--- src/rtl/pipe_ctrl_pkg.sv ---
// Shared constants for the pipeline controller: stall bit positions, stall vectors
// and FSM state encoding.
package pipe_ctrl_pkg;

  localparam logic RstEnable = 1'b1;
  localparam logic Stop      = 1'b1;
  localparam logic NoStop    = 1'b0;

  localparam int unsigned STALL_PC  = 0;
  localparam int unsigned STALL_IF  = 1;
  localparam int unsigned STALL_ID  = 2;
  localparam int unsigned STALL_EX  = 3;
  localparam int unsigned STALL_MEM = 4;
  localparam int unsigned STALL_WB  = 5;

  localparam logic [5:0] STALL_NONE  = 6'b000000;
  localparam logic [5:0] STALL_MEM_V = 6'b011111;
  localparam logic [5:0] STALL_EX_V  = 6'b001111;
  localparam logic [5:0] STALL_ID_V  = 6'b000111;

  typedef enum logic [1:0] {
    StIdle  = 2'b00,
    StBusy  = 2'b01,
    StFlush = 2'b10
  } pipe_state_e;

endpackage

--- src/rtl/pipe_ctrl_mc_counter.sv ---
// Loadable down-counter for multi-cycle EX operations; stops at zero.
module pipe_ctrl_mc_counter
  import pipe_ctrl_pkg::*;
#(
  parameter int unsigned W = 6
) (
  input  logic         clk,
  input  logic         rst,
  input  logic         i_clr,
  input  logic         i_load,
  input  logic [W-1:0] i_load_val,
  input  logic         i_hold,
  output logic         o_zero
);

  logic [W-1:0] r_cnt;

  always_ff @(posedge clk) begin
    if (rst == RstEnable || i_clr) begin
      r_cnt <= '0;
    end else if (i_load) begin
      r_cnt <= i_load_val;
    end else if (!i_hold && r_cnt != '0) begin
      r_cnt <= r_cnt - 1'b1;
    end
  end

  assign o_zero = (r_cnt == '0);

endmodule

--- src/rtl/pipe_ctrl.sv ---
// Pipeline controller: merges stage stall requests, sequences multi-cycle EX ops,
// issues flushes and counts stalled cycles.
module pipe_ctrl
  import pipe_ctrl_pkg::*;
#(
  parameter int unsigned MC_W   = 6,
  parameter int unsigned PERF_W = 32
) (
  input  logic              clk,
  input  logic              rst,
  input  logic              stallreq_id,
  input  logic              ex_mc_start,
  input  logic [MC_W-1:0]   ex_mc_cycles,
  input  logic              stallreq_mem,
  input  logic              flush_req,
  output logic [5:0]        stall,
  output logic              exmem_bubble,
  output logic              flush,
  output logic              mc_busy,
  output logic              mc_done,
  output logic              mc_abort,
  output logic [PERF_W-1:0] stall_cycles
);

  pipe_state_e       r_state;
  logic [PERF_W-1:0] r_stall_cycles;
  logic              w_cnt_zero;
  logic              w_start;
  logic              w_in_busy;
  logic              w_ex_stall;
  logic [MC_W-1:0]   w_load_val;
  logic [5:0]        w_stall;

  assign w_in_busy  = (r_state == StBusy);
  assign w_start    = (r_state == StIdle) && ex_mc_start && !flush_req;
  // A length of 0 behaves like 1: the counter starts already at zero.
  assign w_load_val = (ex_mc_cycles == '0) ? '0 : ex_mc_cycles - 1'b1;
  assign w_ex_stall = w_start || (w_in_busy && !w_cnt_zero);

  pipe_ctrl_mc_counter #(
    .W(MC_W)
  ) u_mc_counter (
    .clk        (clk),
    .rst        (rst),
    .i_clr      (flush_req),
    .i_load     (w_start),
    .i_load_val (w_load_val),
    .i_hold     (stallreq_mem),
    .o_zero     (w_cnt_zero)
  );

  always_ff @(posedge clk) begin
    if (rst == RstEnable) begin
      r_state <= StIdle;
    end else if (flush_req) begin
      r_state <= StFlush;
    end else begin
      unique case (r_state)
        StIdle:  if (ex_mc_start) r_state <= StBusy;
        StBusy:  if (w_cnt_zero) r_state <= StIdle;
        StFlush: r_state <= StIdle;
        default: r_state <= StIdle;
      endcase
    end
  end

  always_comb begin
    w_stall = STALL_NONE;
    if (flush_req || r_state == StFlush) begin
      w_stall = STALL_NONE;
    end else if (stallreq_mem) begin
      w_stall = STALL_MEM_V;
    end else if (w_ex_stall) begin
      w_stall = STALL_EX_V;
    end else if (stallreq_id) begin
      w_stall = STALL_ID_V;
    end
  end

  always_ff @(posedge clk) begin
    if (rst == RstEnable) begin
      r_stall_cycles <= '0;
    end else if (w_stall != STALL_NONE && !(&r_stall_cycles)) begin
      r_stall_cycles <= r_stall_cycles + 1'b1;
    end
  end

  assign stall        = w_stall;
  assign exmem_bubble = w_stall[STALL_EX] & ~w_stall[STALL_MEM];
  assign flush        = (r_state == StFlush);
  assign mc_busy      = w_in_busy && !flush_req;
  assign mc_done      = w_in_busy && w_cnt_zero && !flush_req;
  assign mc_abort     = w_in_busy && flush_req;
  assign stall_cycles = r_stall_cycles;

endmodule
--- config.mk ---
export PLATFORM = ihp-sg13g2
export DESIGN_NAME = pipe_ctrl
export DESIGN_NICKNAME = d
export VERILOG_FILES = /design/src/rtl/pipe_ctrl_pkg.sv /design/src/rtl/pipe_ctrl_mc_counter.sv /design/src/rtl/pipe_ctrl.sv
export SDC_FILE = /design/constraint.sdc
export NUM_CORES = 1
export LEC_CHECK = 0
export ABC_AREA = 1
export ABC_CLOCK_PERIOD_IN_PS = 5050
export BUFFER_PORTS_ARGS = -buffer_cell sg13g2_buf_2
export CAP_MARGIN = 15
export CELL_PAD_IN_SITES_DETAIL_PLACEMENT = 1
export CELL_PAD_IN_SITES_GLOBAL_PLACEMENT = 1
export CORE_UTILIZATION = 46
export CTS_BUF_LIST = sg13g2_buf_16
export CTS_CLUSTER_DIAMETER = 40
export CTS_CLUSTER_SIZE = 4
export DETAILED_ROUTE_END_ITERATION = 8
export PLACE_DENSITY = 0.87
export SLEW_MARGIN = 20
export SYNTH_ARGS = -nofsm -noshare
export SYNTH_HDL_FRONTEND = slang
export SYNTH_HIERARCHICAL = 1
export SYNTH_SLANG_ARGS = --single-unit
--- constraint.sdc ---
create_clock -name clk -period 5.05 [get_ports clk]
set_input_delay 0 -clock clk [delete_from_list [all_inputs] [get_ports clk]]
set_output_delay 0 -clock clk [all_outputs]
set_load 0.005 [all_outputs]
==> reports/results.txt, run 1 <==
Synth cell types = 29
Warnings from Yosys = 4
Final period utilization = 56.8%
Via density = 5.39
TritonCTS Buffers = 9
Post-synth top area share = 42.1%
Via count = 2492
Cts repair resizes = 0
Total grt overflow = 0
Total GRT Usage = 8.23%
First-pass GRT wire length = 17100 um
Synth Cell Area = 0.00466 mm2
Crit path kind = register to register
Post-DP Area = 0.00535 mm2
Router iterations before antenna repair = 4
Minimum clock period = 2.87 ns
Crit-path max FO = 8
Routed len/inst = 22.5 um
Largest net degree at the start of global routing = 9
Post-DP HPWL = 8320 um
Normalized max-slew margin = 88.3%
Final setup margin = 2.18 ns
HP Class = primary input to register
Area grow syn2layout = 23.9%
Nets = 476
Full die area = 0.0184 mm2
Worst EP required = 5.08 ns
Filler Cells Inserted = 746
Antenna-violating nets left = 0
Pre-CTS setup slack = 2.22 ns
RSZ-0062 raised after global routing = no
# rows = 26
Critical Path Start Type = register
Worst Skew = 0.00323 ns
Primary FF master, synth = dfrbpq_1
VDD IR max = 0.00218 V
Initial antenna violation count = 0
Metal4 wire len = 124 um
Post-synth top cells = nand2_1 (66), inv_1 (52), dfrbpq_1 (40)
Synth area leader = dfrbpq_1
Endpoints failing setup = 0
N_taps = 0
WL Metal3 = 4240 um
Pins over their fanout limit = 0
Post-CTS Hold Buffers = 1
Initial DRC count = 162
Antenna cells = 0
Routability cong. = 0.477
Post-route design area = 0.00577 mm2
CTS root buffer = buf_16
Setup TNS = 0 ns
Fin. Hold Viols = 0
Chip height = 136 um
Status = finished, final reports clean
Number of top-level pins = 55
Initial Util = 47.2%
Count leader, synth = nand2_1
Worst Tran Pin Value = 0.292 ns
Layout cell share with drive strength beyond 1 = 18.2%
Crit end category = register
Worst-path clk slew = 0.02 ns
Metal2 WL = 6030 um
Synth top area cells = dfrbpq_1 (42%), nand2_1 (10%), a21oi_1 (7.2%), inv_1 (6.1%), nand3_1 (5.8%)
Core Area = 0.00986 mm2
Leak Pwr = 0.230 uW
Vias in the first global route = 2716
Max_cap viols = 0
Clock Tree Buf Depth = 2
H-tree depth = 3
Die W = 136 um
Drt total wl = 10400 um
Syn Inst Count = 359
Yosys reg bits = 40
Worst-Skew Late Latency = 0.16 ns
Post-synthesis sequential area ratio = 42.1%
# DRC = 0
TritonCTS clock tree = done
Fmax = 0.349 GHz
Port bufs = 53
# clock sinks = 40
Total power = 876 uW
Slew Viols, Final = 0
CP Data Arrival Time = 2.90 ns
Postcts setup bufs = 0
Pwr dens = 152 mW/mm2
Synthesized area per cell = 13.0 um2
area by class of cell:
class / instances / area, um2 / share of cell area, %
inverter: 53 / 290 / 5.03
sequential: 40 / 1960 / 34.0
clock buffer: 9 / 408 / 7.08
timing repair buffer: 70 / 613 / 10.6
multi-input combinational: 249 / 2200 / 38.1
tie: 41 / 298 / 5.16
metal layers:
| metal | part of all wire [%] | global-route usage, % |
|---|---|---|
| Metal4 | 1.2 | 0 |
| Metal2 | 58 | 22.2 |
| Metal3 | 41 | 11.9 |
| Metal5 | 0 | 0 |
cell families (layout without fill, tap and decap cells):
group / after synthesis / count (layout) / synth area share, %
other cells: 3 / 41 / 0.467
buf+inv: 67 / 132 / 10.2
simple gates: 198 / 198 / 36.5
xor+xnor: 7 / 7 / 2.18
compound gates: 44 / 44 / 8.57
flops: 40 / 40 / 42.1
registers in the layout, summed over array words and instances (netlist names):
| name | count |
|---|---|
| u_mc_counter/r_cnt | 6 |
| stall_cycles | 32 |
| r_state | 2 |
report_power, final:
| part | internal [uW] | switching (uW) |
|---|---|---|
| clock network | 258 | 105 |
| logic | 26.1 | 40.5 |
| registers | 440 | 5.64 |
| total | 725 | 151 |
stage by stage:
| step | util [%] | std cells | hold WS [ns] |
|---|---|---|---|
| after floorplan | - | 397 | 0.0272 |
| after global placement | 54.2 | 452 | 0.170 |
| after detailed placement | 54.2 | 452 | 0.173 |
| final | 58.5 | 462 | 0.0547 |
| after CTS | 58.5 | 462 | 0.0397 |
| after global routing | 58.5 | 462 | 0.0618 |
final timing paths:
path                                 startpoint                       endpoint  slack [ns]  depth (start not counted)
hold / removal                        flush_req        r_state[1]$_SDFFE_PP0P_        0.05                          3
setup reg to reg   stall_cycles[1]$_SDFFE_PP0P_  stall_cycles[12]$_SDFFE_PP0P_        2.18                         17
hold reg to reg   stall_cycles[25]$_SDFFE_PP0P_  stall_cycles[25]$_SDFFE_PP0P_        0.31                          2
setup / recovery   stall_cycles[1]$_SDFFE_PP0P_  stall_cycles[12]$_SDFFE_PP0P_        2.18                         17
worst max-delay path, cell delays in order, from the launching register on:
cell and delay, ns:
dfrbpq_1 0.20, nand2_2 0.08, nor3_2 0.09, nand4_1 0.16
nor3_1 0.11, nand4_1 0.21, nor3_2 0.17, nand4_1 0.22
nor3_2 0.15, nand4_1 0.17, nor3_1 0.17, nand4_1 0.22
buf_1 0.19, buf_1 0.17, buf_1 0.23, nand2_2 0.07
nand2_1 0.05, a21oi_1 0.07
cells in the final DEF, fill, tap and decap left out:
master / count
nor3_1: 13
nand4_1: 7
nand2b_1: 4
xor2_1: 1
nor2b_1: 11
nor2_2: 5
o21ai_1: 7
nor2_1: 37
nor3_2: 5
nand3_1: 30
inv_1: 52
xnor2_1: 6
or2_1: 2
inv_2: 1
buf_16: 9
nor4_1: 4
dlygate4sd3_1: 1
buf_1: 16
a21oi_1: 37
nand2_1: 66
and2_1: 2
nand2_2: 10
tielo: 1
buf_2: 53
tiehi: 40
nor2b_2: 1
nand3b_1: 1
dfrbpq_1: 40
No activity file was read; power rests on OpenSTA's default activity.
==> inputs of run 2 (changes only) <==
Settings changed: ABC_AREA 1 to 0, ABC_CLOCK_PERIOD_IN_PS 5050 to 2700, CORE_UTILIZATION 46 to 44, PLACE_DENSITY 0.87 to 0.81.
Clock period 5.05 ns to 2.7 ns, I/O delays scaled along.
==> reports/results.txt, run 2 <==
Synth area leader = dfrbpq_1 (unchanged)
Most common cell after layout, fill and taps aside = buf_2 (was nand2_1)
Clock Tree Buf Depth = 2 (unchanged)
Total GRT Usage = 6.97% (was 8.23%)
Post-DP Area = 0.00542 mm2 (was 0.00535 mm2)
Commonest cells after routing, fill and taps aside = buf_2 (53), nor2_1 (42), dfrbpq_1 (40), tiehi (40), nor3_1 (34) (was nand2_1 (66), buf_2 (53), inv_1 (52))
CTS root buffer = buf_16 (unchanged)
Critical-path cell list = and4_2 > nand4_1 > nor3_2 > buf_1 > buf_1 > nor3_1 > mux2_1 (was nand2_2 > nor3_2 > nand4_1 > nor3_1 > nand4_1 > nor3_2 > nand4_1 > nor3_2 > nand4_1 > nor3_1 > nand4_1 > buf_1 > buf_1 > buf_1 > nand2_2 > nand2_1 > a21oi_1)
Slew Viols, Final = 0 (unchanged)
Antenna cells = 0 (unchanged)
Metal4 wire len = 90 um (was 124 um)
Total grt overflow = 0 (unchanged)
Initial Util = 45.3% (was 47.2%)
Number of top-level pins = 55 (unchanged)
Routed len/inst = 23.0 um (was 22.5 um)
Vias in the first global route = 2458 (was 2716)
Initial antenna violation count = 0 (unchanged)
Crit path kind = register to register (unchanged)
Post-DP HPWL = 7430 um (was 8320 um)
Metal3 GRT Util = 9.68% (was 11.9%)
Full die area = 0.0194 mm2 (was 0.0184 mm2)
Normalized max-slew margin = 85.3% (was 88.3%)
HP Class = primary input to register (unchanged)
Multi-input logic area = 0.00244 mm2 (was 0.00220 mm2)
Register-to-Register Path Depth = 7 (was 17)
Worst EP required = 2.74 ns (was 5.08 ns)
Post-CTS Hold Buffers = 0 (was 1)
Core Area = 0.0106 mm2 (was 0.00986 mm2)
Worst-path clk slew = 0.02 ns (about the same)
Area grow syn2layout = 21.8% (was 23.9%)
Cell repeated most along the worst path = buf_1 (was nand4_1)
Primary FF master, synth = dfrbpq_1 (unchanged)
CP Data Arrival Time = 1.85 ns (was 2.90 ns)
Leak Pwr = 0.283 uW (was 0.230 uW)
Register area = 0.00196 mm2 (unchanged)
Router iterations before antenna repair = 4 (unchanged)
Port bufs = 53 (unchanged)
Synth cell types = 33 (was 29)
# clock sinks = 40 (unchanged)
Metal4 usage = 0% (unchanged)
Via density = 5.64 (was 5.39)
# DRC = 0 (unchanged)
Minimum clock period = 1.81 ns (was 2.87 ns)
Worst Tran Pin Value = 0.370 ns (was 0.292 ns)
RSZ-0062 raised after global routing = no (unchanged)
Crit end category = register (unchanged)
Worst Skew = 0.00349 ns (was 0.00323 ns)
# rows = 27 (was 26)
Hold Path Stages = 3 (unchanged)
Fin Hold WS = 0.0562 ns (was 0.0547 ns)
Largest net degree at the start of global routing = 9 (unchanged)
Pwr dens = 271 mW/mm2 (was 152 mW/mm2)
Die W = 139 um (was 136 um)
Via count = 2335 (was 2492)
Post-route design area = 0.00583 mm2 (was 0.00577 mm2)
Syn Inst Count = 315 (was 359)
N_taps = 0 (unchanged)
H-tree depth = 3 (unchanged)
Final period utilization = 67.1% (was 56.8%)
GRT Max-Usage Layer = Metal2 (unchanged)
Cts repair resizes = 0 (unchanged)
Routability cong. = 0.485 (was 0.477)
Post-synth top cells = nor2_1 (42), dfrbpq_1 (40), nor3_1 (34) (was nand2_1 (66), inv_1 (52), dfrbpq_1 (40))
Synthesized area per cell = 15.2 um2 (was 13.0 um2)
TritonCTS Buffers = 9 (unchanged)
Critical Path Start Type = register (unchanged)
Chip height = 139 um (was 136 um)
Max FFs per register = 32 (unchanged)
Metal2 WL = 5650 um (was 6030 um)
Fin. Hold Viols = 0 (unchanged)
Status = finished, final reports clean (unchanged)
Max_cap viols = 0 (unchanged)
TritonCTS clock tree = done (unchanged)
Antenna-violating nets left = 0 (unchanged)
Slowest-stage cell, CP = nand4_1 (was buf_1)
Setup TNS = 0 ns (unchanged)
Synth top area cells = dfrbpq_1 (41%), mux2_1 (10%), nor3_1 (6.4%), nor2_1 (6.4%), nor2b_1 (6.3%) (was dfrbpq_1 (42%), nand2_1 (10%), a21oi_1 (7.2%), inv_1 (6.1%), nand3_1 (5.8%))
First-pass GRT wire length = 15600 um (was 17100 um)
Crit-path max cell delay = 0.34 ns (was 0.23 ns)
WL Metal3 = 3790 um (was 4240 um)
Postcts setup bufs = 0 (unchanged)
Routing usage on Metal2 = 19.4% (was 22.2%)
Yosys reg bits = 40 (unchanged)
Post-synthesis sequential area ratio = 40.9% (was 42.1%)
Pins over their fanout limit = 0 (unchanged)
Nets = 428 (was 476)
Initial DRC count = 156 (was 162)
Worst-Skew Late Latency = 0.16 ns (about the same)
Synth Cell Area = 0.00479 mm2 (was 0.00466 mm2)
Post-synth top area share = 40.9% (was 42.1%)
Crit-path max FO = 7 (was 8)
Pre-CTS setup slack = 0.904 ns (was 2.22 ns)
Filler Cells Inserted = 748 (was 746)
Count leader, synth = nor2_1 (was nand2_1)
Endpoints failing setup = 0 (unchanged)
Warnings from Yosys = 4 (unchanged)
Total power = 1580 uW (was 876 uW)
VDD IR max = 0.00256 V (was 0.00218 V)
Layout cell share with drive strength beyond 1 = 18.8% (was 18.2%)
Fmax = 0.552 GHz (was 0.349 GHz)
Final setup margin = 0.889 ns (was 2.18 ns)
Drt total wl = 9520 um (was 10400 um)
[run 2: cell types whose count changed in the layout (fill, tap and decap cells not counted), moves of 16 or more]
cell / delta
mux2_1: +27
nand3_1: -16
a21oi_1: -29
nand2_1: -53
nor2b_1: +22
nor3_1: +21
inv_1: -31
[run 2: path summary, 6_finish.rpt]
check / end / from / slack [ns]
hold reg to reg: stall_cycles[31]$_SDFFE_PP0P_ / stall_cycles[31]$_SDFFE_PP0P_ / 0.34
hold / removal: r_state[1]$_SDFFE_PP0P_ / flush_req / 0.06
setup reg to reg: stall_cycles[10]$_SDFFE_PP0P_ / stall_cycles[22]$_SDFFE_PP0P_ / 0.89
setup / recovery: stall_cycles[10]$_SDFFE_PP0P_ / stall_cycles[22]$_SDFFE_PP0P_ / 0.89
[run 2: metrics by stage]
| step | utilization, % | instances |
|---|---|---|
| 2_1_floorplan | - | 353 |
| 3_3_place_gp | 51.3 | 405 |
| 3_5_place_dp | 51.3 | 405 |
| 4_1_cts | 55.1 | 414 |
| 5_1_grt | 55.1 | 414 |
| 6_report | 55.1 | 414 |
[run 2: cell families (layout without fill, tap and decap cells)]
family,Yosys count,after routing,synth area share [%]
AND/OR/NAND/NOR,182,182,35.6
flip-flops,40,40,40.9
buffers and inverters,40,101,7.65
multiplexers,27,27,10.2
AO/OA/AOI/OAI,23,23,5.15
other,3,41,0.455
[run 2: metal layers]
metal	vias to the layer above	share of wire, %
Metal1	1273	-
Metal5	-	0
Metal3	23	40
Metal2	1039	59
Metal4	0	0.95
[run 2: cell type report]
type                    instances  area share (%)
multi-input cells             232            41.8
tie cells                      41            5.10
flip-flops and latches         40            33.6
inverters                      21            1.96
repair buffers                 71            10.5
clock buffers                   9            7.00
[run 2: critical path: cells and delay by family, from the launching register on]
kind	cells	cell delay [ns]
simple gates	4	0.91
buf+inv	2	0.38
flops	1	0.24
mux	1	0.14
[run 2: report_power, final]
part / switching, uW / internal, uW
logic: 56.9 / 34.9
registers: 5.06 / 813
clock network: 189 / 483
total: 251 / 1330
==> inputs of run 3 (changes only) <==
Settings changed: ABC_CLOCK_PERIOD_IN_PS 2700 to 1630, CORE_UTILIZATION 44 to 40, PLACE_DENSITY 0.81 to 0.78.
Clock period 2.7 ns to 1.63 ns, I/O delays scaled along.
==> reports/results.txt, run 3 (synthesis gave the netlist of run 2 again) <==
Routed len/inst = 23.2 um (was 23.0 um)
Crit path kind = register to register (unchanged)
Largest net degree at the start of global routing = 9 (unchanged)
GRT Max-Usage Layer = Metal2 (unchanged)
Layout cell share with drive strength beyond 1 = 20.3% (was 18.8%)
Status = finished, final reports clean (unchanged)
Crit end category = register (unchanged)
Worst EP required = 1.67 ns (was 2.74 ns)
Cells after DPL = 412 (was 405)
Total GRT Usage = 6.63% (was 6.97%)
Leak Pwr = 0.335 uW (was 0.283 uW)
Cell repeated most along the worst path = buf_8 (was buf_1)
Final period utilization = 94.9% (was 67.1%)
Max_cap viols = 0 (unchanged)
N_taps = 0 (unchanged)
Crit-path max FO = 8 (was 7)
Fmax = 0.647 GHz (was 0.552 GHz)
Critical-path cell list = or3_2 > or4_2 > inv_1 > nor2_1 > o21ai_1 > and3_2 > buf_8 > buf_8 > nor3_1 > mux2_1 (was and4_2 > nand4_1 > nor3_2 > buf_1 > buf_1 > nor3_1 > mux2_1)
Total power = 2650 uW (was 1580 uW)
Post-DP HPWL = 7670 um (was 7430 um)
Initial DRC count = 115 (was 156)
Full die area = 0.0209 mm2 (was 0.0194 mm2)
# DRC = 0 (unchanged)
Post-route design area = 0.00600 mm2 (was 0.00583 mm2)
Port bufs = 53 (unchanged)
Via density = 5.53 (was 5.64)
Pre-CTS setup slack = 0.0330 ns (was 0.904 ns)
Initial antenna violation count = 0 (unchanged)
Commonest cells after routing, fill and taps aside = buf_2 (57), nor2_1 (42), tiehi (40) (was buf_2 (53), nor2_1 (42), dfrbpq_1 (40), tiehi (40), nor3_1 (34))
Metal4 usage = 0% (unchanged)
Worst-path clk slew = 0.02 ns (about the same)
TritonCTS Buffers = 9 (unchanged)
Pins over their fanout limit = 0 (unchanged)
Pwr dens = 442 mW/mm2 (was 271 mW/mm2)
CP Data Arrival Time = 1.59 ns (was 1.85 ns)
Slew Viols, Final = 0 (unchanged)
Critical Path Start Type = register (unchanged)
Routing usage on Metal2 = 18.6% (was 19.4%)
Chip height = 144 um (was 139 um)
Router iterations before antenna repair = 4 (unchanged)
Hold Path Stages = 3 (unchanged)
WL Metal3 = 3900 um (was 3790 um)
Worst Skew = 0.00331 ns (was 0.00349 ns)
Drt total wl = 9960 um (was 9520 um)
Vias in the first global route = 2464 (was 2458)
Antenna-violating nets left = 0 (unchanged)
Die W = 144 um (was 139 um)
VDD IR max = 0.00521 V (was 0.00256 V)
Metal4 wire len = 13 um (was 90 um)
Worst Tran Pin Value = 0.280 ns (was 0.370 ns)
Max FFs per register = 32 (unchanged)
TritonCTS clock tree = done (unchanged)
Total grt overflow = 0 (unchanged)
Initial Util = 41.5% (was 45.3%)
Worst-Skew Late Latency = 0.16 ns (about the same)
Via count = 2372 (was 2335)
Metal3 GRT Util = 9.13% (was 9.68%)
Crit-path max cell delay = 0.23 ns (was 0.34 ns)
HP Class = primary input to register (unchanged)
Most common cell after layout, fill and taps aside = buf_2 (unchanged)
Clock Tree Buf Depth = 2 (unchanged)
Area grow syn2layout = 25.3% (was 21.8%)
Post-DP Area = 0.00553 mm2 (was 0.00542 mm2)
Nets = 443 (was 428)
Setup TNS = 0 ns (unchanged)
Final setup margin = 0.0836 ns (was 0.889 ns)
Core Area = 0.0115 mm2 (was 0.0106 mm2)
First-pass GRT wire length = 15900 um (was 15600 um)
Normalized max-slew margin = 88.8% (was 85.3%)
Register-to-Register Path Depth = 10 (was 7)
Routability cong. = 0.496 (was 0.485)
Metal2 WL = 6050 um (was 5650 um)
# clock sinks = 40 (unchanged)
Fin. Hold Viols = 0 (unchanged)
H-tree depth = 3 (unchanged)
CTS root buffer = buf_16 (unchanged)
Slowest-stage cell, CP = or4_2 (was nand4_1)
Number of top-level pins = 55 (unchanged)
# rows = 28 (was 27)
Antenna cells = 0 (unchanged)
Minimum clock period = 1.55 ns (was 1.81 ns)
Endpoints failing setup = 0 (unchanged)
Final non-filler cell total = 429 (was 414)
## run 3: area by class of cell
type	instances	area (um2)
clock buffer	9	408
fill	822	5530
inverter	21	116
multi-input combinational	232	2440
sequential	40	1960
tie	41	298
timing repair buffer	86	777
## run 3: layer usage
metal	part of all wire (%)	vias to the layer above
Metal1	-	1305
Metal2	61	1059
Metal5	0	-
Metal3	39	8
Metal4	0.13	0
## run 3: power breakdown
group,switching [uW],internal [uW],total (uW)
Clock,320,800,1120
Combinational,103,73.2,176
Sequential,7.82,1350,1350
## run 3: what timing repair did
action / 4_1_cts / 5_1_grt
hold buffers: 0 / 0
setup buffers: 0 / 8
setup endpoints to repair: 0 / 29
gates resized for setup: 0 / 4
## run 3: worst max-delay path, delay by kind of cell (launching register included)
family	cells	cell delay (ns)
AOI/OAI and AO/OA	1	0.11
and+or+nand+nor	5	0.75
DFF	1	0.18
muxes	1	0.14
buffers and inverters	3	0.24
## run 3: metrics by stage
stage,hold slack [ns],util (%)
3_5_place_dp,0.206,47.9
4_1_cts,0.0409,51.5
2_1_floorplan,0.0272,-
6_report,0.0691,52.0
3_3_place_gp,0.201,47.9
5_1_grt,0.0750,52.0
## run 3: worst paths after layout
check | startpoint | endpoint | slack [ns]
worst max-delay path | u_mc_counter/r_cnt[3]$_SDFFE_PP0P_ | stall_cycles[13]$_SDFFE_PP0P_ | 0.08
worst min register to register | stall_cycles[31]$_SDFFE_PP0P_ | stall_cycles[31]$_SDFFE_PP0P_ | 0.33
worst max register to register | u_mc_counter/r_cnt[3]$_SDFFE_PP0P_ | stall_cycles[13]$_SDFFE_PP0P_ | 0.08
worst min-delay path | flush_req | r_state[1]$_SDFFE_PP0P_ | 0.07
